This run uses the ASAP7 PDK with modified .lib files. The gates' delay, capacitance and power values were changed, so the results differ from those of the original ASAP7. The other PDK files (.lef, .gds, wire RC) are unchanged.

--- config.mk ---
export PLATFORM = asap7
export DESIGN_NAME = uart_rx_sampler
export DESIGN_NICKNAME = d
export VERILOG_FILES = /design/src/rtl/uart_rx_pkg.sv /design/src/rtl/uart_rx_holding_reg.sv /design/src/rtl/uart_rx_sampler.sv
export SDC_FILE = /design/constraint.sdc
export NUM_CORES = 1
export LEC_CHECK = 0
export ABC_CLOCK_PERIOD_IN_PS = 210
export BC_NLDM_LIB_FILES = /design/modified/asap7sc7p5t_AO_RVT_FF_nldm_211120.lib /design/modified/asap7sc7p5t_INVBUF_RVT_FF_nldm_220122.lib /design/modified/asap7sc7p5t_OA_RVT_FF_nldm_211120.lib /design/modified/asap7sc7p5t_SIMPLE_RVT_FF_nldm_211120.lib /design/modified/asap7sc7p5t_SEQ_RVT_FF_nldm_220123.lib
export BUFFER_PORTS_ARGS = -buffer_cell BUFx2_ASAP7_75t_R
export CAP_MARGIN = 20
export CORE_MARGIN = 1.5
export CORE_UTILIZATION = 58
export CORNER = BC
export DETAILED_ROUTE_END_ITERATION = 16
export PLACE_DENSITY = 0.89
export SYNTH_ARGS = -nofsm -noshare
export SYNTH_HDL_FRONTEND = slang
export SYNTH_SLANG_ARGS = --single-unit
--- constraint.sdc ---
# times in ps, capacitances in fF
create_clock -name clk -period 210 [get_ports clk]
set_input_delay 52.5 -clock clk [delete_from_list [all_inputs] [get_ports clk]]
set_output_delay 52.5 -clock clk [all_outputs]
set_load 3 [all_outputs]
--- src/rtl/uart_rx_pkg.sv ---
// uart_rx_pkg: shared state encoding, mid-bit sample points and parity helper for the UART receiver.
package uart_rx_pkg;

    typedef enum logic [2:0] {IDLE, START, DATA, PARITY, STOP} state_e;

    localparam logic [3:0] MID_START = 4'd7;
    localparam logic [3:0] MID_BIT   = 4'd15;

    function automatic logic parity_calc(input logic [7:0] data, input logic bit8, input logic odd_n_even);
        return ^(bit8 ? data : {1'b0, data[6:0]}) ^ odd_n_even;
    endfunction

endpackage

--- src/rtl/uart_rx_holding_reg.sv ---
// uart_rx_holding_reg: received-byte holding register with valid, overflow and sticky error flags,
// resolving a consumer read that lands on the same edge as a frame completion.
module uart_rx_holding_reg #(
    parameter bit SYNC_RESET = 1'b0
) (
    input  logic       clk,
    input  logic       reset_n,
    input  logic       complete,
    input  logic [7:0] data_in,
    input  logic       par_bad,
    input  logic       stop_bit,
    input  logic       read_rx_byte,
    output logic [7:0] rx_data,
    output logic       rx_valid,
    output logic       overflow,
    output logic       parity_err,
    output logic       framing_err
);

    logic       arst_n, srst;
    logic [7:0] rx_data_q, rx_data_d;
    logic       rx_valid_q, rx_valid_d;
    logic       overflow_q, overflow_d;
    logic       parity_err_q, parity_err_d;
    logic       framing_err_q, framing_err_d;

    assign arst_n = SYNC_RESET ? 1'b1 : reset_n;
    assign srst   = SYNC_RESET & ~reset_n;

    always_comb begin
        rx_data_d     = rx_data_q;
        rx_valid_d    = rx_valid_q;
        overflow_d    = overflow_q;
        parity_err_d  = parity_err_q;
        framing_err_d = framing_err_q;
        if (srst) begin
            rx_data_d     = '0;
            rx_valid_d    = 1'b0;
            overflow_d    = 1'b0;
            parity_err_d  = 1'b0;
            framing_err_d = 1'b0;
        end else if (complete) begin
            // a coincident read retires the old byte and its flags; only this frame's errors remain
            rx_data_d     = data_in;
            rx_valid_d    = 1'b1;
            overflow_d    = ~read_rx_byte & (overflow_q | rx_valid_q);
            parity_err_d  = (~read_rx_byte & parity_err_q) | par_bad;
            framing_err_d = (~read_rx_byte & framing_err_q) | ~stop_bit;
        end else if (read_rx_byte & rx_valid_q) begin
            rx_valid_d    = 1'b0;
            overflow_d    = 1'b0;
            parity_err_d  = 1'b0;
            framing_err_d = 1'b0;
        end
    end

    always_ff @(posedge clk or negedge arst_n) begin
        if (!arst_n) begin
            rx_data_q     <= '0;
            rx_valid_q    <= 1'b0;
            overflow_q    <= 1'b0;
            parity_err_q  <= 1'b0;
            framing_err_q <= 1'b0;
        end else begin
            rx_data_q     <= rx_data_d;
            rx_valid_q    <= rx_valid_d;
            overflow_q    <= overflow_d;
            parity_err_q  <= parity_err_d;
            framing_err_q <= framing_err_d;
        end
    end

    assign rx_data     = rx_data_q;
    assign rx_valid    = rx_valid_q;
    assign overflow    = overflow_q;
    assign parity_err  = parity_err_q;
    assign framing_err = framing_err_q;

endmodule

--- src/rtl/uart_rx_sampler.sv ---
// uart_rx_sampler: 16x-oversampled UART receive FSM (start detect, mid-bit sampling, parity, stop).
// Define UART_RX_MAJORITY_EN to decide each bit by a 3-sample majority instead of a single sample.
module uart_rx_sampler
    import uart_rx_pkg::*;
#(
    parameter bit SYNC_RESET = 1'b0
) (
    input  logic       clk,
    input  logic       reset_n,
    input  logic       baud_clock,
    input  logic       rx,
    input  logic       bit8,
    input  logic       parity_en,
    input  logic       odd_n_even,
    input  logic       read_rx_byte,
    output logic [7:0] rx_data,
    output logic       rx_valid,
    output logic       overflow,
    output logic       parity_err,
    output logic       framing_err
);

    logic       arst_n, srst;
    state_e     state_q, state_d;
    logic [3:0] samp_cnt_q, samp_cnt_d;
    logic [2:0] bit_cnt_q, bit_cnt_d;
    logic [7:0] shift_q, shift_d;
    logic       par_bad_q, par_bad_d;
    logic       samp, mid, last_bit, complete;

    assign arst_n = SYNC_RESET ? 1'b1 : reset_n;
    assign srst   = SYNC_RESET & ~reset_n;

`ifdef UART_RX_MAJORITY_EN
    logic [1:0] hist_q, hist_d;

    assign hist_d = srst ? 2'b00 : baud_clock ? {hist_q[0], rx} : hist_q;
    // the two previous ticks plus the current one form the three-sample vote
    assign samp   = (hist_q[1] & hist_q[0]) | (hist_q[1] & rx) | (hist_q[0] & rx);

    always_ff @(posedge clk or negedge arst_n) begin
        if (!arst_n) hist_q <= 2'b00;
        else         hist_q <= hist_d;
    end
`else
    assign samp = rx;
`endif

    assign mid      = samp_cnt_q == ((state_q == START) ? MID_START : MID_BIT);
    assign last_bit = bit_cnt_q == (bit8 ? 3'd7 : 3'd6);

    always_comb begin
        state_d    = state_q;
        samp_cnt_d = samp_cnt_q;
        bit_cnt_d  = bit_cnt_q;
        shift_d    = shift_q;
        par_bad_d  = par_bad_q;
        complete   = 1'b0;
        if (srst) begin
            state_d    = IDLE;
            samp_cnt_d = '0;
            bit_cnt_d  = '0;
            shift_d    = '0;
            par_bad_d  = 1'b0;
        end else if (baud_clock) begin
            samp_cnt_d = samp_cnt_q + 4'd1;
            case (state_q)
                IDLE: begin
                    samp_cnt_d = '0;
                    if (!rx) begin
                        state_d   = START;
                        par_bad_d = 1'b0;
                    end
                end
                START: if (mid) begin
                    state_d    = samp ? IDLE : DATA;
                    samp_cnt_d = '0;
                    bit_cnt_d  = '0;
                end
                DATA: if (mid) begin
                    // 7-bit frames shift in at bit 6 so the byte lands right-aligned with bit 7 clear
                    shift_d   = bit8 ? {samp, shift_q[7:1]} : {1'b0, samp, shift_q[6:1]};
                    bit_cnt_d = bit_cnt_q + 3'd1;
                    if (last_bit) state_d = parity_en ? PARITY : STOP;
                end
                PARITY: if (mid) begin
                    par_bad_d = samp != parity_calc(shift_q, bit8, odd_n_even);
                    state_d   = STOP;
                end
                STOP: if (mid) begin
                    complete = 1'b1;
                    state_d  = IDLE;
                end
                default: state_d = IDLE;
            endcase
        end
    end

    always_ff @(posedge clk or negedge arst_n) begin
        if (!arst_n) begin
            state_q    <= IDLE;
            samp_cnt_q <= '0;
            bit_cnt_q  <= '0;
            shift_q    <= '0;
            par_bad_q  <= 1'b0;
        end else begin
            state_q    <= state_d;
            samp_cnt_q <= samp_cnt_d;
            bit_cnt_q  <= bit_cnt_d;
            shift_q    <= shift_d;
            par_bad_q  <= par_bad_d;
        end
    end

    uart_rx_holding_reg #(.SYNC_RESET(SYNC_RESET)) u_hold (
        .clk          (clk),
        .reset_n      (reset_n),
        .complete     (complete),
        .data_in      ({bit8 & shift_q[7], shift_q[6:0]}),
        .par_bad      (par_bad_q),
        .stop_bit     (samp),
        .read_rx_byte (read_rx_byte),
        .rx_data      (rx_data),
        .rx_valid     (rx_valid),
        .overflow     (overflow),
        .parity_err   (parity_err),
        .framing_err  (framing_err)
    );

endmodule

--- asap7_excerpts/config.mk ---
# From asap7/config.mk (excerpt)
# The design's config.mk overrides what is set with ?=.
export DONT_USE_CELLS          = *x1p*_ASAP7* *xp*_ASAP7*
export DONT_USE_CELLS          += SDF* ICG*
export MIN_ROUTING_LAYER       ?= M2
export MIN_CLK_ROUTING_LAYER   ?= M4
export MAX_ROUTING_LAYER       ?= M7
--- asap7_excerpts/tech.lef ---
# From asap7/lef/asap7_tech_1x_201209.lef (excerpt)
LAYER M1
  TYPE ROUTING ;
  DIRECTION VERTICAL ;
  PITCH 0.036 ;
  WIDTH 0.018 ;
END M1
LAYER M2
  TYPE ROUTING ;
  DIRECTION HORIZONTAL ;
  WIDTH 0.018 ;
  PITCH 0.045 0.036 ;
END M2
LAYER M3
  TYPE ROUTING ;
  DIRECTION VERTICAL ;
  PITCH 0.036 ;
  WIDTH 0.018 ;
END M3
LAYER M4
  TYPE ROUTING ;
  DIRECTION HORIZONTAL ;
  PITCH 0.048 ;
  WIDTH 0.024 ;
END M4
LAYER M5
  TYPE ROUTING ;
  DIRECTION VERTICAL ;
  PITCH 0.048 ;
  WIDTH 0.024 ;
END M5
LAYER M6
  TYPE ROUTING ;
  DIRECTION HORIZONTAL ;
  PITCH 0.064 ;
  WIDTH 0.032 ;
END M6
LAYER M7
  TYPE ROUTING ;
  DIRECTION VERTICAL ;
  PITCH 0.064 ;
  WIDTH 0.032 ;
  TYPE ROUTING ;
  DIRECTION VERTICAL ;
END M7
# From asap7/lef/asap7sc7p5t_28_R_1x_220121a.lef (excerpt)
SITE asap7sc7p5t
  CLASS CORE ;
  SIZE 0.054 BY 0.270 ;
END asap7sc7p5t
--- asap7_excerpts/setRC.tcl ---
# From asap7/setRC.tcl (excerpt)
# Resistance in kohm and capacitance in fF, per um of wire. Final timing uses extracted values instead.
set_layer_rc -layer M2 -resistance 4.62311E-02 -capacitance 1.84542E-01
set_layer_rc -layer M3 -resistance 3.63251E-02 -capacitance 1.53955E-01
set_layer_rc -layer M4 -resistance 2.03083E-02 -capacitance 1.89434E-01
set_layer_rc -layer M5 -resistance 1.93005E-02 -capacitance 1.71593E-01
set_layer_rc -layer M6 -resistance 1.18619E-02 -capacitance 1.76146E-01
set_layer_rc -layer M7 -resistance 1.25311E-02 -capacitance 1.47030E-01
set_wire_rc -signal -resistance 3.23151E-02 -capacitance 1.73323E-01
set_wire_rc -clock -resistance 5.13971E-02 -capacitance 1.44549E-01
--- asap7_excerpts/modified/cells.lib ---
/* modified .lib (not the original values) */
/* An excerpt, not the whole library; the values are the modified ones that the flow read. Cells:
   for some kinds of gate, the type with the most instances after synthesis (run 1). Some cells of
   the worst setup path after layout (run 1) are included. Delay tables are given for some arcs of
   that path, cut to the rows and columns near its slews and loads. Where several tables fit an
   arc's edges, the slowest sets its delay; tables that set no delay on this path are left out. The
   other tables are samples, cut to their first index points. Units and nominal conditions, the same
   in each file, are given once. Everything else is left out. */
/* /design/modified/asap7sc7p5t_AO_RVT_FF_nldm_211120.lib (modified) */
library (asap7sc7p5t_AO_RVT_FF_nldm_211120) {
  delay_model : table_lookup;
  capacitive_load_unit (1,ff);
  leakage_power_unit : "1pW";
  time_unit : "1ps";
  voltage_unit : "1V";
  nom_voltage : 0.77;
  lu_table_template (delay_template_7x7_x1) {
    variable_1 : input_net_transition;
    variable_2 : total_output_net_capacitance;
  }
  cell (AO21x1_ASAP7_75t_R) {
    area : 0.08748;
    leakage_power () {
      value : 154.188;
    }
    pin (Y) {
      direction : output;
      function : "(A1 * A2) + (B)";
      max_capacitance : 46.08;
    }
    pin (A1) {
      direction : input;
      capacitance : 0.595208;
    }
    pin (A2) {
      direction : input;
      capacitance : 0.608806;
    }
    pin (B) {
      direction : input;
      capacitance : 0.609084;
    }
  }
  cell (AO221x1_ASAP7_75t_R) {
    area : 0.1458;
    pin (Y) {
      direction : output;
      function : "(A1 * A2) + (B1 * B2) + (C)";
      max_capacitance : 46.08;
      timing () {
        related_pin : "C";
        timing_sense : positive_unate;
        timing_type : combinational;
        when : "(A1 * !A2 * B1 * !B2)";
        cell_fall (delay_template_7x7_x1) {
          index_1 ("5, 10, 20");
          index_2 ("1.44, 2.88");
          values ( \
            "26.8404, 31.7028", \
            "28.133, 32.9926", \
            "30.7045, 35.5719" \
          );
        }
      }
    }
    pin (A1) {
      direction : input;
      capacitance : 0.503422;
    }
    pin (A2) {
      direction : input;
      capacitance : 0.470604;
    }
    pin (B1) {
      direction : input;
      capacitance : 0.547618;
    }
    pin (B2) {
      direction : input;
      capacitance : 0.516083;
    }
    pin (C) {
      direction : input;
      capacitance : 0.513036;
    }
  }
  cell (AO221x2_ASAP7_75t_R) {
    area : 0.16038;
    pin (Y) {
      direction : output;
      function : "(A1 * A2) + (B1 * B2) + (C)";
      max_capacitance : 92.16;
      timing () {
        related_pin : "A1";
        timing_sense : positive_unate;
        timing_type : combinational;
        when : "(A2 * B1 * !B2 * !C)";
        cell_fall (delay_template_7x7_x1) {
          index_1 ("5, 10");
          index_2 ("2.88, 5.76");
          values ( \
            "31.9822, 37.372", \
            "33.0813, 38.4659" \
          );
        }
      }
    }
    pin (A1) {
      direction : input;
      capacitance : 0.502986;
    }
    pin (A2) {
      direction : input;
      capacitance : 0.469852;
    }
    pin (B1) {
      direction : input;
      capacitance : 0.547804;
    }
    pin (B2) {
      direction : input;
      capacitance : 0.515646;
    }
    pin (C) {
      direction : input;
      capacitance : 0.512638;
    }
  }
}
/* /design/modified/asap7sc7p5t_INVBUF_RVT_FF_nldm_220122.lib (modified) */
library (asap7sc7p5t_INVBUF_RVT_FF_nldm_211120) {
  lu_table_template (delay_template_7x7_x1) {
    variable_1 : input_net_transition;
    variable_2 : total_output_net_capacitance;
  }
  cell (BUFx6f_ASAP7_75t_R) {
    area : 0.1458;
    leakage_power () {
      value : 281.804;
    }
    pin (Y) {
      direction : output;
      function : "A";
      max_capacitance : 184.32;
      timing () {
        related_pin : "A";
        timing_sense : positive_unate;
        timing_type : combinational;
        cell_rise (delay_template_7x7_x1) {
          index_1 ("5, 10, 20");
          index_2 ("2.88, 5.76");
          values ( \
            "12.2976, 14.1661", \
            "14.0307, 15.8898", \
            "16.8194, 18.7001" \
          );
        }
      }
    }
    pin (A) {
      direction : input;
      capacitance : 1.07986;
    }
  }
  cell (INVx1_ASAP7_75t_R) {
    area : 0.04374;
    leakage_power () {
      value : 39.1394;
    }
    pin (Y) {
      direction : output;
      function : "!A";
      max_capacitance : 46.08;
      timing () {
        related_pin : "A";
        timing_sense : negative_unate;
        timing_type : combinational;
        cell_fall (delay_template_7x7_x1) {
          index_1 ("40, 80");
          index_2 ("2.88, 5.76");
          values ( \
            "21.6854, 31.6099", \
            "27.8644, 41.3272" \
          );
        }
      }
    }
    pin (A) {
      direction : input;
      capacitance : 0.608507;
    }
  }
}
/* /design/modified/asap7sc7p5t_OA_RVT_FF_nldm_211120.lib (modified) */
library (asap7sc7p5t_OA_RVT_FF_nldm_211120) {
  lu_table_template (delay_template_7x7_x1) {
    variable_1 : input_net_transition;
    variable_2 : total_output_net_capacitance;
  }
  power_lut_template (power_template_7x7_x1) {
    variable_1 : input_transition_time;
    variable_2 : total_output_net_capacitance;
  }
  cell (OA21x2_ASAP7_75t_R) {
    area : 0.10206;
    leakage_power () {
      value : 126.681;
    }
    pin (Y) {
      direction : output;
      function : "(A1 * B) + (A2 * B)";
      max_capacitance : 92.16;
      internal_power () {
        related_pin : "B";
        when : "(!A1 * A2)";
        rise_power (power_template_7x7_x1) {
          index_1 ("5, 10");
          index_2 ("1.44, 2.88, 5.76");
          values ( \
            "0.181302, 0.189692, 0.199042", \
            "0.176375, 0.184209, 0.194055" \
          );
        }
      }
    }
    pin (A1) {
      direction : input;
      capacitance : 0.711111;
    }
    pin (A2) {
      direction : input;
      capacitance : 0.745763;
    }
    pin (B) {
      direction : input;
      capacitance : 0.731769;
    }
  }
  cell (OAI21x1_ASAP7_75t_R) {
    area : 0.11664;
    pin (Y) {
      direction : output;
      function : "(!A1 * !A2) + (!B)";
      max_capacitance : 46.08;
      timing () {
        related_pin : "B";
        timing_sense : negative_unate;
        timing_type : combinational;
        when : "(!A1 * A2)";
        cell_rise (delay_template_7x7_x1) {
          index_1 ("10, 20, 40");
          index_2 ("0.72, 1.44");
          values ( \
            "3.69303, 4.5296", \
            "4.80589, 5.94377", \
            "6.31653, 7.86387" \
          );
        }
      }
    }
    pin (A1) {
      direction : input;
      capacitance : 1.42509;
    }
    pin (A2) {
      direction : input;
      capacitance : 1.24076;
    }
    pin (B) {
      direction : input;
      capacitance : 1.58572;
    }
  }
}
/* /design/modified/asap7sc7p5t_SIMPLE_RVT_FF_nldm_211120.lib (modified) */
library (asap7sc7p5t_SIMPLE_RVT_FF_nldm_250407) {
  lu_table_template (delay_template_7x7) {
    variable_1 : input_net_transition;
    variable_2 : total_output_net_capacitance;
  }
  power_lut_template (power_template_7x7) {
    variable_1 : input_transition_time;
    variable_2 : total_output_net_capacitance;
  }
  cell (AND2x2_ASAP7_75t_R) {
    area : 0.08748;
    cell_leakage_power : 131.601;
    leakage_power () {
      value : 131.601;
    }
    pin (Y) {
      direction : output;
      function : "(A * B)";
      max_capacitance : 92.16;
    }
    pin (A) {
      direction : input;
      capacitance : 0.684288;
    }
    pin (B) {
      direction : input;
      capacitance : 0.698183;
    }
  }
  cell (AND3x1_ASAP7_75t_R) {
    area : 0.08748;
    pin (Y) {
      direction : output;
      function : "(A * B * C)";
      max_capacitance : 46.08;
      timing () {
        related_pin : "C";
        timing_sense : positive_unate;
        timing_type : combinational;
        cell_fall (delay_template_7x7) {
          index_1 ("20, 40");
          index_2 ("1.44, 2.88");
          values ( \
            "11.6726, 13.9928", \
            "14.3417, 16.7006" \
          );
        }
      }
    }
    pin (A) {
      direction : input;
      capacitance : 0.79052;
    }
    pin (B) {
      direction : input;
      capacitance : 0.741061;
    }
    pin (C) {
      direction : input;
      capacitance : 0.780955;
    }
  }
  cell (MAJx2_ASAP7_75t_R) {
    area : 0.13122;
    cell_leakage_power : 131.059;
    leakage_power () {
      value : 131.059;
    }
    pin (Y) {
      direction : output;
      function : "(A * B) + (A * C) + (B * C)";
      max_capacitance : 92.16;
      timing () {
        related_pin : "A";
        timing_sense : positive_unate;
        timing_type : combinational;
        cell_rise (delay_template_7x7) {
          index_1 ("5, 10, 20");
          index_2 ("1.44, 2.88, 5.76");
          values ( \
            "11.7221, 13.5356, 16.6381", \
            "12.7408, 14.5516, 17.6465", \
            "14.7561, 16.5615, 19.6492" \
          );
        }
      }
    }
    pin (A) {
      direction : input;
      capacitance : 0.653488;
    }
    pin (B) {
      direction : input;
      capacitance : 1.23819;
    }
    pin (C) {
      direction : input;
      capacitance : 1.06629;
    }
  }
  cell (NAND2x1_ASAP7_75t_R) {
    area : 0.08748;
    cell_leakage_power : 89.818;
    leakage_power () {
      value : 89.818;
    }
    pin (Y) {
      direction : output;
      function : "(!A) + (!B)";
      max_capacitance : 46.08;
      timing () {
        related_pin : "A";
        timing_sense : negative_unate;
        timing_type : combinational;
        cell_rise (delay_template_7x7) {
          index_1 ("5, 10, 20");
          index_2 ("0.72, 1.44");
          values ( \
            "5.89375, 7.41547", \
            "7.13942, 8.67023", \
            "9.34367, 11.1651" \
          );
        }
      }
      internal_power () {
        related_pin : "B";
        rise_power (power_template_7x7) {
          index_1 ("5, 10");
          index_2 ("0.72, 1.44, 2.88");
          values ( \
            "0.209784, 0.229361, 0.247274", \
            "0.191335, 0.208321, 0.228077" \
          );
        }
      }
    }
    pin (A) {
      direction : input;
      capacitance : 0.884764;
    }
    pin (B) {
      direction : input;
      capacitance : 0.886051;
    }
  }
  cell (NOR2x1_ASAP7_75t_R) {
    area : 0.08748;
    cell_leakage_power : 41.7443;
    leakage_power () {
      value : 41.7443;
    }
    pin (Y) {
      direction : output;
      function : "(!A * !B)";
      max_capacitance : 46.08;
      timing () {
        related_pin : "A";
        timing_sense : negative_unate;
        timing_type : combinational;
        cell_rise (delay_template_7x7) {
          index_1 ("5, 10, 20");
          index_2 ("0.72, 1.44");
          values ( \
            "6.93307, 8.86336", \
            "8.1784, 10.1703", \
            "9.78279, 12.1577" \
          );
        }
      }
    }
    pin (A) {
      direction : input;
      capacitance : 1.1766;
    }
    pin (B) {
      direction : input;
      capacitance : 1.19253;
    }
  }
  cell (OR3x1_ASAP7_75t_R) {
    area : 0.08748;
    cell_leakage_power : 136.877;
    leakage_power () {
      value : 136.877;
    }
    pin (Y) {
      direction : output;
      function : "(A) + (B) + (C)";
      max_capacitance : 46.08;
      timing () {
        related_pin : "A";
        timing_sense : positive_unate;
        timing_type : combinational;
        cell_rise (delay_template_7x7) {
          index_1 ("5, 10, 20");
          index_2 ("0.72, 1.44, 2.88");
          values ( \
            "8.4877, 10.2562, 13.5709", \
            "9.68337, 11.4541, 14.7752", \
            "11.3166, 13.1128, 16.4794" \
          );
        }
      }
    }
    pin (A) {
      direction : input;
      capacitance : 0.549104;
    }
    pin (B) {
      direction : input;
      capacitance : 0.515077;
    }
    pin (C) {
      direction : input;
      capacitance : 0.542865;
    }
  }
  cell (TIEHIx1_ASAP7_75t_R) {
    area : 0.04374;
    cell_leakage_power : 0.985924;
    leakage_power () {
      value : 0.985924;
    }
    pin (H) {
      direction : output;
      function : "1";
    }
  }
  cell (XNOR2x2_ASAP7_75t_R) {
    area : 0.16038;
    cell_leakage_power : 233.091;
    leakage_power () {
      value : 233.091;
    }
    pin (Y) {
      direction : output;
      function : "(A * B) + (!A * !B)";
      max_capacitance : 92.16;
      timing () {
        related_pin : "A";
        timing_sense : non_unate;
        timing_type : combinational;
        cell_rise (delay_template_7x7) {
          index_1 ("5, 10");
          index_2 ("1.44, 2.88, 5.76");
          values ( \
            "19.2838, 21.3925, 25.1784", \
            "20.3584, 22.4721, 26.2541" \
          );
        }
      }
    }
    pin (A) {
      direction : input;
      capacitance : 0.930726;
    }
    pin (B) {
      direction : input;
      capacitance : 0.872332;
    }
  }
}
/* /design/modified/asap7sc7p5t_SEQ_RVT_FF_nldm_220123.lib (modified) */
library (asap7sc7p5t_SEQ_RVT_FF_nldm_220123) {
  lu_table_template (delay_template_7x7) {
    variable_1 : input_net_transition;
    variable_2 : total_output_net_capacitance;
  }
  power_lut_template (passive_power_template_7x1) {
    variable_1 : input_transition_time;
  }
  cell (DFFASRHQNx1_ASAP7_75t_R) {
    area : 0.37908;
    leakage_power () {
      value : 259.313;
    }
    pin (QN) {
      direction : output;
      function : "IQN";
      max_capacitance : 46.08;
      timing () {
        related_pin : "CLK";
        timing_sense : non_unate;
        timing_type : rising_edge;
        cell_rise (delay_template_7x7) {
          index_1 ("20, 40");
          index_2 ("5.76, 11.52");
          values ( \
            "39.1431, 49.864", \
            "41.696, 52.4126" \
          );
        }
      }
    }
    pin (CLK) {
      direction : input;
      capacitance : 0.472963;
      internal_power () {
        when : "(!D * !RESETN * !SETN * !QN)";
        rise_power (passive_power_template_7x1) {
          index_1 ("5, 10");
          values ( \
            "0.291015, 0.286804" \
          );
        }
      }
    }
    pin (D) {
      direction : input;
      capacitance : 0.586023;
    }
    pin (RESETN) {
      direction : input;
      capacitance : 0.754734;
    }
    pin (SETN) {
      direction : input;
      capacitance : 1.09459;
    }
    ff (IQN,IQNN) {
      clear : "!SETN";
      clocked_on : "CLK";
      next_state : "!D";
      preset : "!RESETN";
    }
  }
}
The following results are with the modified .lib, not the original.
; ---- Word-level counts from Yosys, hierarchy flattened
; Cells that the tools add are included.
[word_totals]
output_inout_bits = 12
register_bits = 31
wordCells = 73
input_bits = 8
[op_classes]
reduce_logical = 9
addsub = 2
bitwise = 11
n_eq_ne = 13
n_mux = 28
[op_table]
columns = cell, n
row1 = two-way mux 3 bit, 8
row2 = two-way mux 8 bit, 2
row3 = one-hot mux 3 bit (5 select lines), 1
row4 = "!= test 2 bit, second input constant", 6
row5 = two-way mux 1 bit, 11
row6 = two-way mux 4 bit, 2
row7 = one-hot mux 4 bit (2 select lines), 1
row8 = AND reduction 4 bit, 2
row9 = XOR reduction 8 bit, 1
row10 = AND reduction 7 bit, 1
row11 = "== test 3 x 2 -> 1 bit, second input constant", 2
row12 = one-hot mux 3 bit (2 select lines), 1
row13 = nonzero test 2 bit, 3
row14 = AND 1 bit, 5
row15 = "adder 4 x 1 -> 4 bit, second input constant", 1
row16 = == test 4 bit, 1
row17 = "adder 3 x 1 -> 3 bit, second input constant", 1
row18 = "== test 3 x 1 -> 1 bit, second input constant", 1
row19 = == test 3 bit, 1
row20 = "== test 3 bit, second input constant", 1
row21 = zero test 3 bit, 1
row22 = OR 1 bit, 3
row23 = AND reduction 3 bit, 1
row24 = two-way mux 2 bit, 1
row25 = 4 further kinds, 5

; ---- Longest topological paths before layout
; Gate-level depths: netlist (run 1).
[logic_depth]
word_depth = 7
ltp_mapped = 7
ltp_nobuf = 5

; ---- Hierarchy
; Synthesis (run 1) repeated with hierarchy kept, for this count alone.
[hier_totals]
cells_unflattened = 195
hier_area_um2 = 27.017
[by_module_without_submodules]
columns = module, cells_per_inst, seq_area_each_um2, area_each_um2, instances
row1 = uart_rx_sampler, 145, 7.203, 19.246, 1
row2 = uart_rx_holding_reg, 50, 4.549, 7.771, 1

; ---- Worst setup path before layout (run 1)
; Ideal clock, no wire load.
[synth_path]
kind = input to register
start = in baud_clock
end = reg state_q[1]
n_path_buf = 1
required_ps = 200.4
cell_stages = 5
t_arrival_ps = 156.8
slack_ps = 43.6
setup_ps = 9.6
cell_sequence = BUFx5 INVx1 AO221x2 AO221x1 OAI21x1
[synth_via]
elab_chain_len = 1
[synth_rtl]
columns = item, line
row1 = from (decl), uart_rx_sampler.sv:10  ; input logic baud_clock,
row2 = AND reduction 7 bit (no line), -
row3 = to (signal assigned), uart_rx_sampler.sv:107  ; state_q <= state_d;
row4 = to (decl), uart_rx_sampler.sv:24  ; state_e state_q, state_d;
; Every way passes these cells.
; A chain may end at the register's enable or synchronous reset.

; ---- Worst setup path after layout (run 1)
[layout_path]
start = reg state_q[0]
end = reg state_q[1]
[layout_via]
elab_chain_len = 5
elab_cells_between_ends = 15
classes_between = eq/ne: 11 / mux: 2 / reduce/logical: 2
[layout_rtl]
columns = item, line
row1 = == test 3 x 1 -> 1 bit, "uart_rx_sampler.sv:49, uart_rx_sampler.sv:67"
row2 = two-way mux 4 bit, uart_rx_sampler.sv:49  ; assign mid = samp_cnt_q == ((state_q == START) ? MID_START : MID_BIT);
row3 = == test 4 bit, uart_rx_sampler.sv:49
row4 = != test 2 bit (no line), -
row5 = AND reduction 7 bit (no line), -
; Several ways; a longest one is shown, not always the timed one.

; ---- Use of the excerpt's cells after synthesis (run 1)
[synth_cells_by_type]
columns = cell, n, total_area_um2
row1 = DFFASRHQNx1, 31, 11.751
row2 = INVx1, 26, 1.137
row3 = OA21x2, 22, 2.245
row4 = NAND2x1, 15, 1.312
row5 = OAI21x1, 9, 1.050
row6 = AND2x2, 9, 0.787
row7 = AO21x1, 9, 0.787
row8 = OR3x1, 7, 0.612
row9 = XNOR2x2, 6, 0.962
row10 = AND3x1, 5, 0.437
row11 = BUFx6f, 4, 0.583
row12 = AO221x1, 3, 0.437
row13 = NOR2x1, 2, 0.175
row14 = AO221x2, 1, 0.160
row15 = MAJx2, 1, 0.131
row16 = TIEHIx1, 1, 0.044
row17 = other types (17), 30, 3.689
row18 = all cells, 181, 26.302

; ---- Slew, load and delay along the final worst setup path (run 1)
; Extracted parasitics: loads include the wires, and delays are computed at the effective capacitance, not at the whole load.
[layout_launch]
kind = register to register
launch_clk_at_ps = 39.1
[layout_arcs]
columns = cell, pins, edge_in_out, input_wire_delay_ps, input_slew_ps, load_fF, arc_delay_ps
row1 = DFFASRHQNx1, CLK to QN, rise to rise, 0.0, 22.6, 10.61, 47.5
row2 = INVx1, A to Y, rise to fall, 1.3, 49.6, 3.03, 23.6
row3 = AND3x1, C to Y, fall to fall, 0.3, 30.4, 1.87, 13.7
row4 = AO221x2, A1 to Y, fall to fall, 0.1, 8.1, 3.90, 34.5
row5 = AO221x1, C to Y, fall to fall, 0.3, 19.5, 1.70, 31.4
row6 = OAI21x1, B to Y, fall to rise, 0.1, 15.8, 0.65, 4.2
[layout_path_end]
t_arrival_ps = 196.2
required_ps = 240.9
slack_ps = 44.7

The following results are with the modified .lib, not the original.
==> metrics.md, run 1 <==
| Metric | Value |
|---|---|
| Min-Delay Path Class | `register to register` |
| Ys async rst share | `1.000` |
| Pre-Repair DR Iteration Count | `2` |
| # rows | `24` |
| Global route overflow | `0` |
| Routed WL | `~420 µm` |
| Die Span X | `~9.7 µm` |
| Maximum clock rate | `6050 MHz` |
| Total I/O pin count | `20` |
| Post-layout worst setup margin | `roughly 45 ps` |
| Worst R2R End | `state_q[1]` |
| CP Launch Type | `register` |
| Unique masters post-synth | `33` |
| Yosys reg bits | `31` |
| Yosys top cell area share | `0.4468` |
| Routed Antenna Nets | `0` |
| Slowest CP cell | `DFFASRHQNx1` |
| Via density | `~6.3` |
| Post-route minimum period | `165.3 ps` |
| Area of the core | `around 43 µm²` |
| Worst Hold Path Cells | `1` |
| Clk Latency, worst-skew pair | `between 30 and 40 ps` |
| Pwr dens | `around 23000 nW/µm²` |
| Hold Slack | `22.61 ps` |
| Sequential fraction of the synthesis area | `0.4468` |
| Outcome | `finished clean` |
| Ant diodes | `0` |
| Setup repair bufs after CTS | `0` |
| Hold-fix buffers at CTS | `0` |
| Port Buffers | `19` |
| Global-route wire length before repair | `710 µm` |
| FF-to-FF path depth | `5` |
| Crit Path Category | `register to register` |
| Sw Share | `0.4205` |
| Nets | `236` |
| Cts bufs inserted | `5` |
| Final setup TNS | `0 ps` |
| DRC viols | `0` |
| Routed length on M3 | `approximately 200 µm` |
| Clock Path Buffers | `2` |
| Sw Pwr | `0.2911 mW` |
| DP Worst Slack | `about 29 ps` |
| Final Slew Violations | `0` |
| Cell Int Power | `0.4011 mW` |
| Hold Startpoint | `par_bad_q` |
| Synth area leaders | `DFFASRHQNx1, OA21x2, NAND2x1, INVx1, OAI21x1` |
| Logic pwr share | `0.386` |
| Mapped Cells | `~180` |
| Power share of the clock group | `0.208` |
| Largest net degree at the start of global routing | `32` |
| Cts repair resizes | `0` |
| Worst slew margin | `0.6759` |
| Vias in the first global route | `1520` |
| Area delta synth->final | `13.80%` |
| Hold Fails Final Rpt | `0` |
| Die Ht | `~10 µm` |
| CP cell instances | `INVx1 -> AND3x1 -> AO221x2 -> AO221x1 -> OAI21x1` |
| Yosys Warn Count | `1` |
| Tcrit/Tclk final | `0.7871` |
| Global placement routability congestion | `0.5243` |
| Mean Syn Cell Area | `0.1453 µm²` |
| Skew final | `~3.0 ps` |
| Initial DRC Count | `36` |
| M4 wire length | `approximately 44 µm` |
| Overall power | `between 0.6 and 0.7 mW` |
| Worst path required time | `roughly 240 ps` |
| CP endpoint kind | `register` |
| Cell taking the most area after synthesis | `DFFASRHQNx1` |
| Max cap viols | `0` |
| DIE AREA | `roughly 95 µm²` |
| Via count | `1751` |
| Detail Placement HPWL | `308.9 µm` |
| CTS root buffer | `BUFx2` |
| Worst-path clk slew | `23 ps` |
| H-tree levels | `2` |
| VDD IR max | `roughly 4700 µV` |
| Crit-path max FO | `11` |
| Mapped Area | `~26 µm²` |
| Clk sink count | `31` |
| Worst slew pin tran | `103.7 ps` |
| R2R setup slack | `between 40 and 50 ps` |
| FF-to-FF Start | `state_q[0]` |
| Final setup violating endpoints | `0` |
| M2 wire length | `roughly 170 µm` |
| LEAKAGE | `20.85 nW` |
| WP data arrival | `~200 ps` |
| Top FF cell, synth | `DFFASRHQNx1` |
| Layout cell share with drive strength beyond 1 | `0.3231` |
| GRT Overall Usage | `0.05653` |
| TritonCTS clock tree | `built` |
| RSZ-0062 raised after global routing | `no` |
| DR WL/cell | `around 1.5 µm` |
| Initial core utilization | `0.6062` |
| Register share of total power | `0.405` |
| Largest incremental delay on the critical path | `47 ps` |
| Hold Path End | `u_hold.parity_err` |
-- routing by layer --
layer	global-route usage	share of wire
M2	0.1290	0.39
M3	0.1048	0.47
M4	0.02137	0.10
M5	0.02126	0.028
M6	0	0
M7	0	0
-- synthesized netlist by cell type, types with 2 or more instances --
cell	number
AND2x2	9
AND3x1	5
AND4x1	3
AND5x1	2
AO21x1	9
AO221x1	3
AOI21x1	5
BUFx2	2
BUFx4f	2
BUFx6f	4
DFFASRHQNx1	31
INVx1	26
NAND2x1	15
NOR2x1	2
OA21x2	22
OAI21x1	9
OAI22x1	2
OR2x2	4
OR3x1	7
XNOR2x2	6
-- logic make-up (layout without fill, tap and decap cells) --
group | after synthesis | count (layout) | synth area share
AO/OA/AOI/OAI | 53 | 53 | 0.2245
XOR/XNOR | 7 | 7 | 0.04324
adder cells (fa/ha/maj) | 1 | 1 | 0.004989
buffers and inverters | 36 | 54 | 0.08758
flip-flops | 31 | 31 | 0.4468
other | 1 | 31 | 0.001663
AND/OR/NAND/NOR | 52 | 52 | 0.1912
-- stage by stage --
step	std cells	cell area [µm²]	utilization
finish	277	29.93	0.6899
global route	277	29.93	0.6899
CTS	277	29.93	0.6899
detailed placement	269	29.32	0.6757
global placement	269	29.32	0.6757
floorplan	211	27.61	-
-- power by group through the flow --
stage	Clock (mW)	Combinational [mW]	Sequential [mW]
4_1_cts	0.146	0.266	0.279
6_report	0.144	0.268	0.281
5_1_grt	0.152	0.279	0.284
3_5_place_dp	0	0.266	0.283
3_3_place_gp	0	0.262	0.283
2_1_floorplan	0	0.318	0.235
-- sequential cells by signal, summed over array words and instances, names as in the netlist --
signal              cells
shift_q                 8
u_hold.rx_data          8
samp_cnt_q              4
bit_cnt_q               3
state_q                 3
par_bad_q               1
u_hold.framing_err      1
u_hold.overflow         1
u_hold.parity_err       1
u_hold.rx_valid         1
-- cell usage in the layout (no fill, tap or decap), drive strengths merged, types with 3 or more instances in the layout --
master / n
AND2: 9
AND3: 5
AND4: 3
AO21: 9
AO221: 4
AOI21: 5
BUF: 26
DFFASRHQN: 31
INV: 28
NAND2: 16
OA21: 22
OAI21: 9
OR2: 4
OR3: 7
TIEHI: 31
XNOR2: 7
-- critical path, delay by kind of cell, from the launching register on --
family | cells | cell delay [ps]
compound gates | 3 | 70
buf+inv | 1 | 24
flops | 1 | 47
simple gates | 1 | 14
-- how the worst max path moves through the flow --
stage / from / to / cells after the start
CTS: state_q[0] / state_q[1] / 5
global placement: baud_clock / state_q[1] / 5
finish: state_q[0] / state_q[1] / 5
detailed placement: baud_clock / state_q[1] / 5
floorplan: baud_clock / state_q[1] / 5
global route: state_q[0] / state_q[1] / 5
-- area by class of cell --
class	instances	area (µm²)
Tie cell	31	1.356
Clock inverter	2	0.1312
Fill cell	227	13.46
Clock buffer	6	0.4811
Sequential cell	31	11.75
Inverter	26	1.137
Tap cell	48	1.400
Multi-Input combinational cell	113	12.20
Timing Repair Buffer	20	1.473
Power figures use the tool's default switching activity.
==> inputs of run 2 (changes only) <==
Settings changed: ABC_CLOCK_PERIOD_IN_PS 210 to 160.
Clock period 210 ps to 160 ps, I/O delays scaled along.
The following results are with the modified .lib, not the original.
==> run 2 against run 1 <==
Design area is 3.6% higher. Clock power increased by 30%. Die area unchanged. Register-to-register slack worse by 32 ps. Maximum frequency up 12%. Combinational power rose by 64%. Final cell count increased by 4.0%. Clock skew rose by 0.80 ps. Sequential cell count is the same. Wire length is 1.2% lower. Non-clock buffer count is 11 higher. Worst setup slack lost 32 ps. Critical endpoint unchanged. Largest cell class unchanged. Largest power group is now combinational cells. Highest routed layer unchanged.
==> metrics.md, run 2 (synthesis gave the netlist of run 1 again) <==
| Metric | Value |
|---|---|
| Outcome | `finished clean` |
| Min-Delay Path Class | `input port to register` |
| Slowest CP cell | `AO221x2` |
| Sw Pwr | `0.3834 mW` |
| Vias in the first global route | `1602` |
| Worst-path clk slew | `about 24 ps` |
| CP Launch Type | `register` |
| Hold-fix buffers at CTS | `0` |
| CP cell instances | `INVx1 -> NAND2x2 -> AO221x2 -> AO221x1 -> OAI21x1` |
| Via density | `about 6.0` |
| Clk Latency, worst-skew pair | `between 30 and 40 ps` |
| Register share of total power | `0.345` |
| LEAKAGE | `22.19 nW` |
| Initial core utilization | `0.6062` |
| Sw Share | `0.4006` |
| Global route overflow | `0` |
| Largest incremental delay on the critical path | `36 ps` |
| Final Slew Violations | `0` |
| Routed WL | `~420 µm` |
| Crit Path Category | `register to register` |
| Filler cell count | `approximately 230` |
| DP Worst Slack | `~4.8 ps` |
| Via count | `1725` |
| Worst path required time | `around 190 ps` |
| Power share of the clock group | `0.196` |
| Die Ht | `a little under 10 µm` |
| Largest net degree at the start of global routing | `32` |
| # rows | `24` |
| CTS root buffer | `BUFx2` |
| Maximum clock rate | `just under 7000 MHz` |
| Port Buffers | `19` |
| Overall power | `0.9571 mW` |
| CP endpoint kind | `register` |
| GRT Overall Usage | `0.05785` |
| RSZ-0062 raised after global routing | `no` |
| Max cap viols | `0` |
| Setup repair bufs after CTS | `0` |
| Skew final | `roughly 3.8 ps` |
| Total I/O pin count | `20` |
| WP data arrival | `180 ps` |
| DIE AREA | `94.75 µm²` |
| Post-route minimum period | `between 100 and 150 ps` |
| Pre-Repair DR Iteration Count | `3` |
| Final setup TNS | `0 ps` |
| Area of the core | `roughly 43 µm²` |
| Detail Placement HPWL | `326.9 µm` |
| Most frequent cells in the layout | `DFFASRHQNx1, TIEHIx1, INVx1` |
| Post-layout worst setup margin | `roughly 13 ps` |
| TritonCTS clock tree | `built` |
| Hold Fails Final Rpt | `0` |
| Die Span X | `approximately 10 µm` |
| Cts bufs inserted | `5` |
| Hold Slack | `10.46 ps` |
| Crit-path max FO | `6` |
| Area delta synth->final | `17.91%` |
| Clk sink count | `31` |
| VDD IR max | `roughly 6100 µV` |
| Initial DRC Count | `29` |
| Layout cell share with drive strength beyond 1 | `0.3542` |
| Routed Antenna Nets | `0` |
| Logic pwr share | `0.459` |
| Pwr dens | `slightly above 30000 nW/µm²` |
| Tcrit/Tclk final | `0.9207` |
| Worst slew margin | `0.6726` |
| Cts repair resizes | `0` |
| DR WL/cell | `around 1.4 µm` |
| Global placement routability congestion | `0.5280` |
| Worst slew pin tran | `104.8 ps` |
| Nets | `247` |
| Clock Path Buffers | `2` |
| H-tree levels | `2` |
| DRC viols | `0` |
| Multi-input gate area | `12.20 µm²` |
| Global-route wire length before repair | `734 µm` |
| Seq. cell area | `11.75 µm²` |
| Final setup violating endpoints | `0` |
| Cell Int Power | `approximately 0.57 mW` |
| Ant diodes | `0` |
run 2: cell types whose count changed in the layout (fill, tap and decap cells not counted):
cell | previous run | this run
BUFx6f | 0 | 2
BUFx3 | 1 | 10
run 2: final timing paths:
check,cells past startpoint,startpoint,slack (ps),endpoint
worst max register to register,5,samp_cnt_q[3],13,state_q[1]
min in group asynchronous,1,reset_n,25,u_hold.rx_data[6]
worst min register to register,1,u_hold.overflow,25,u_hold.overflow
max in group asynchronous,1,reset_n,114,u_hold.rx_data[2]
worst min-delay path,2,read_rx_byte,10,u_hold.rx_valid
worst max-delay path,5,samp_cnt_q[3],13,state_q[1]
run 2: critical path, delay by kind of cell, from the launching register on:
| family | cells | cell delay [ps] |
|---|---|---|
| compound gates | 3 | 73 |
| flops | 1 | 33 |
| buf+inv | 1 | 25 |
| simple gates | 1 | 8 |
run 2: metal layers:
metal  track usage  wire [µm]  vias up
M1               -          -      686
M7               0          0        -
M5         0.01779         11        0
M2          0.1296        161      942
M6               0          0        0
M3          0.1102        204       84
M4         0.02431         39       13
run 2: cell type report:
class | instances | area share
clock inverter | 2 | 0.004231
sequential | 31 | 0.3789
clock buffer | 6 | 0.01551
tap | 48 | 0.04513
tie | 31 | 0.04372
inverter | 26 | 0.03667
timing repair buffer | 31 | 0.08228
multi-input combinational | 113 | 0.3935
run 2: per-stage QoR:
stage          instances  utilization  area, µm²
3_5_place_dp         280       0.7006      30.40
6_report             288       0.7147      31.01
3_3_place_gp         280       0.7006      30.40
2_1_floorplan        211            -      27.61
4_1_cts              288       0.7147      31.01
5_1_grt              288       0.7147      31.01
run 2: power groups by stage:
| stage | sequential [mW] | clock, mW | combinational, mW |
|---|---|---|---|
| finish | 0.330 | 0.187 | 0.440 |
| floorplan | 0.308 | 0 | 0.418 |
| detailed placement | 0.336 | 0 | 0.440 |
| global route | 0.334 | 0.198 | 0.460 |
| CTS | 0.330 | 0.189 | 0.440 |
| global placement | 0.336 | 0 | 0.435 |
==> inputs of run 3 (changes only) <==
Settings changed: ABC_CLOCK_PERIOD_IN_PS 160 to 128, CORE_UTILIZATION 58 to 53, PLACE_DENSITY 0.89 to 0.86, SYNTH_HIERARCHICAL set to 1, SYNTH_MINIMUM_KEEP_SIZE set to 0.
Clock period 160 ps to 128 ps, I/O delays scaled along.
The following results are with the modified .lib, not the original.
==> run 3 against run 2 <==
The flow now finishes with violations (negative setup slack). Via count grew 27%. Die area grew 8.5%. Worst hold slack gained 2.4 ps. Maximum frequency grew 1.4%. First-iteration DRC count grew 3.4%. Largest power group unchanged. Sequential cell count is the same. Combinational power grew 87%. Utilization grew 6.6 points. Highest routed layer unchanged.
==> metrics.md, run 3 <==
| Metric | Value |
|---|---|
| Outcome | `complete, but fails checks` |
| Violated checks | `negative setup slack` |
| Placed Instances | `317` |
| Nets | `311` |
| Worst-path clk slew | `around 23 ps` |
| Crit Path Category | `register to register` |
| Port Buffers | `19` |
| Worst slew margin | `0.6458` |
| DR WL/cell | `around 1.6 µm` |
| RSZ-0062 raised after global routing | `yes` |
| Top FF cell, synth | `DFFASRHQNx1` |
| Pre-Repair DR Iteration Count | `3` |
| Ant diodes | `0` |
| Maximum clock rate | `between 6000 and 7000 MHz` |
| Global placement routability congestion | `approximately 0.53` |
| Global-route wire length before repair | `between 800 and 900 µm` |
| Final Non-Filler Cells | `approximately 350` |
| Via count | `approximately 2200` |
| Final setup violating endpoints | `26` |
| Sw Pwr | `0.5131 mW` |
| Clock Path Buffers | `2` |
| Total I/O pin count | `20` |
| Cell taking the most area after synthesis | `DFFASRHQNx1` |
| Final Slew Violations | `0` |
| Yosys reg bits | `31` |
| Vias in the first global route | `1972` |
| Area delta synth->final | `38.04%` |
| Most frequent cells in the layout | `BUFx3, DFFASRHQNx1, TIEHIx1` |
| Most common cell after layout, fill and taps aside | `BUFx3` |
| Sequential fraction of the synthesis area | `0.4350` |
| CP Launch Type | `register` |
| Post-layout worst setup margin | `-17.21 ps` |
| Logic pwr share | `0.583` |
| Min-Delay Path Class | `input port to register` |
| Worst slew pin tran | `roughly 110 ps` |
| WP data arrival | `approximately 180 ps` |
| Cts bufs inserted | `5` |
| Initial core utilization | `0.5658` |
| Detail Placement HPWL | `370.9 µm` |
| Multi-input gate area | `about 13 µm²` |
| Cell Int Power | `roughly 0.90 mW` |
| Hold Slack | `12.85 ps` |
| Yosys top cell area share | `0.4350` |
| Unique masters post-synth | `36` |
| Initial DRC Count | `30` |
| Die Ht | `approximately 10 µm` |
| Max cap viols | `0` |
| LEAKAGE | `32.08 nW` |
| Seq. cell area | `around 12 µm²` |
| Mapped Area | `27.02 µm²` |
| Worst path required time | `158 ps` |
| Routed Antenna Nets | `0` |
| CP endpoint kind | `register` |
| VDD IR max | `around 7400 µV` |
| Pwr dens | `approximately 38000 nW/µm²` |
| Global route overflow | `0` |
| DIE AREA | `a little over 100 µm²` |
| Via density | `6.169` |
| Synth area leaders | `DFFASRHQNx1, INVx1, OA21x2, AO21x1, AO21x2` |
| Yosys Warn Count | `33` |
| DRC viols | `0` |
| H-tree levels | `2` |
| Mapped Cells | `195` |
| Clk sink count | `31` |
| Post-route minimum period | `roughly 150 ps` |
| Die Span X | `10.14 µm` |
| Largest net degree at the start of global routing | `32` |
| Mean Syn Cell Area | `0.1385 µm²` |
| Routed WL | `just under 600 µm` |
| Ys async rst share | `1.000` |
| Hold-fix buffers at CTS | `0` |
| Skew final | `between 3 and 4 ps` |
| Crit-path max FO | `8` |
| Overall power | `1.412 mW` |
| Sw Share | `0.3634` |
| Power share of the clock group | `0.169` |
| Register share of total power | `0.248` |
| Clk Latency, worst-skew pair | `roughly 40 ps` |
| GRT Overall Usage | `0.06363` |
| Area of the core | `47.75 µm²` |
| CTS root buffer | `BUFx2` |
| TritonCTS clock tree | `built` |
| # rows | `25` |
| Filler cell count | `217` |
| Top-count cell post-synth | `INVx1` |
| Hold Fails Final Rpt | `0` |
| Post-synth top cells | `INVx1, DFFASRHQNx1, AO21x1` |
| Tcrit/Tclk final | `1.134` |
| Layout cell share with drive strength beyond 1 | `0.4803` |
[run 3: layout make-up]
class                           instances  area share
Clock buffer                            6     0.01290
Inverter                               36     0.04496
Sequential cell                        31      0.3151
Tap cell                               50     0.03909
Timing Repair Buffer                   81      0.2060
Clock inverter                          2    0.003518
Tie cell                               31     0.03636
Multi-Input combinational cell        117      0.3421
[run 3: through the flow]
| step | utilization | TNS (ps) | area (µm²) | setup WS (ps) |
|---|---|---|---|---|
| after global routing | 0.7811 | -358.0 | 37.30 | -19.91 |
| after detailed placement | 0.6971 | -240.5 | 33.29 | -17.24 |
| after floorplan | - | -173.2 | 28.59 | -11.98 |
| after CTS | 0.7453 | -278.4 | 35.59 | -18.45 |
| after global placement | 0.6971 | -224.9 | 33.29 | -15.65 |
| final | 0.7811 | -274.6 | 37.30 | -17.21 |
[run 3: what timing repair did]
| action | CTS | global route |
|---|---|---|
| cloned | 0 | 2 |
| pin swaps | 7 | 9 |
| setup buffers | 15 | 12 |
| resized for setup | 10 | 18 |
| setup endpoints to repair | 39 | 40 |
[run 3: layer usage]
metal	share of wire	up-vias	GRT usage	wire, µm
M4	0.093	21	0.01531	54
M1	-	824	-	-
M7	0	-	0	0
M2	0.32	1187	0.1273	187
M3	0.55	152	0.1407	319
M6	0	0	0	0
M5	0.036	0	0.02294	21
[run 3: power groups by stage]
stage	sequential [mW]	combinational [mW]	clock, mW
global route	0.353	0.847	0.251
detailed placement	0.367	0.702	0
global placement	0.366	0.695	0
finish	0.350	0.824	0.238
CTS	0.350	0.783	0.238
floorplan	0.311	0.535	0
[run 3: path summary, 6_finish.rpt]
check	start	depth (start not counted)	to	slack, ps
max in group asynchronous	reset_n	1	state_q[0]	87
hold reg to reg	shift_q[4]	2	shift_q[3]	39
min in group asynchronous	reset_n	1	bit_cnt_q[1]	16
setup / recovery	state_q[1]	6	state_q[0]	-17
setup reg to reg	state_q[1]	6	state_q[0]	-17
hold / removal	parity_en	4	state_q[2]	13
[run 3: cells by family after synthesis]
family	share of synthesized area
AOI/OAI and AO/OA	0.2175
and+or+nand+nor	0.1851
buffers and inverters	0.1106
DFF	0.4350
xor gates and xnor gates	0.04857
other	0.003238
[run 3: critical path, cell delays in order (launching register included)]
cell and delay [ps]:
DFFASRHQNx1 43, BUFx3 25, AND4x1 14, INVx1 5
OA211x2 20, NAND2x2 8, AO21x2 18
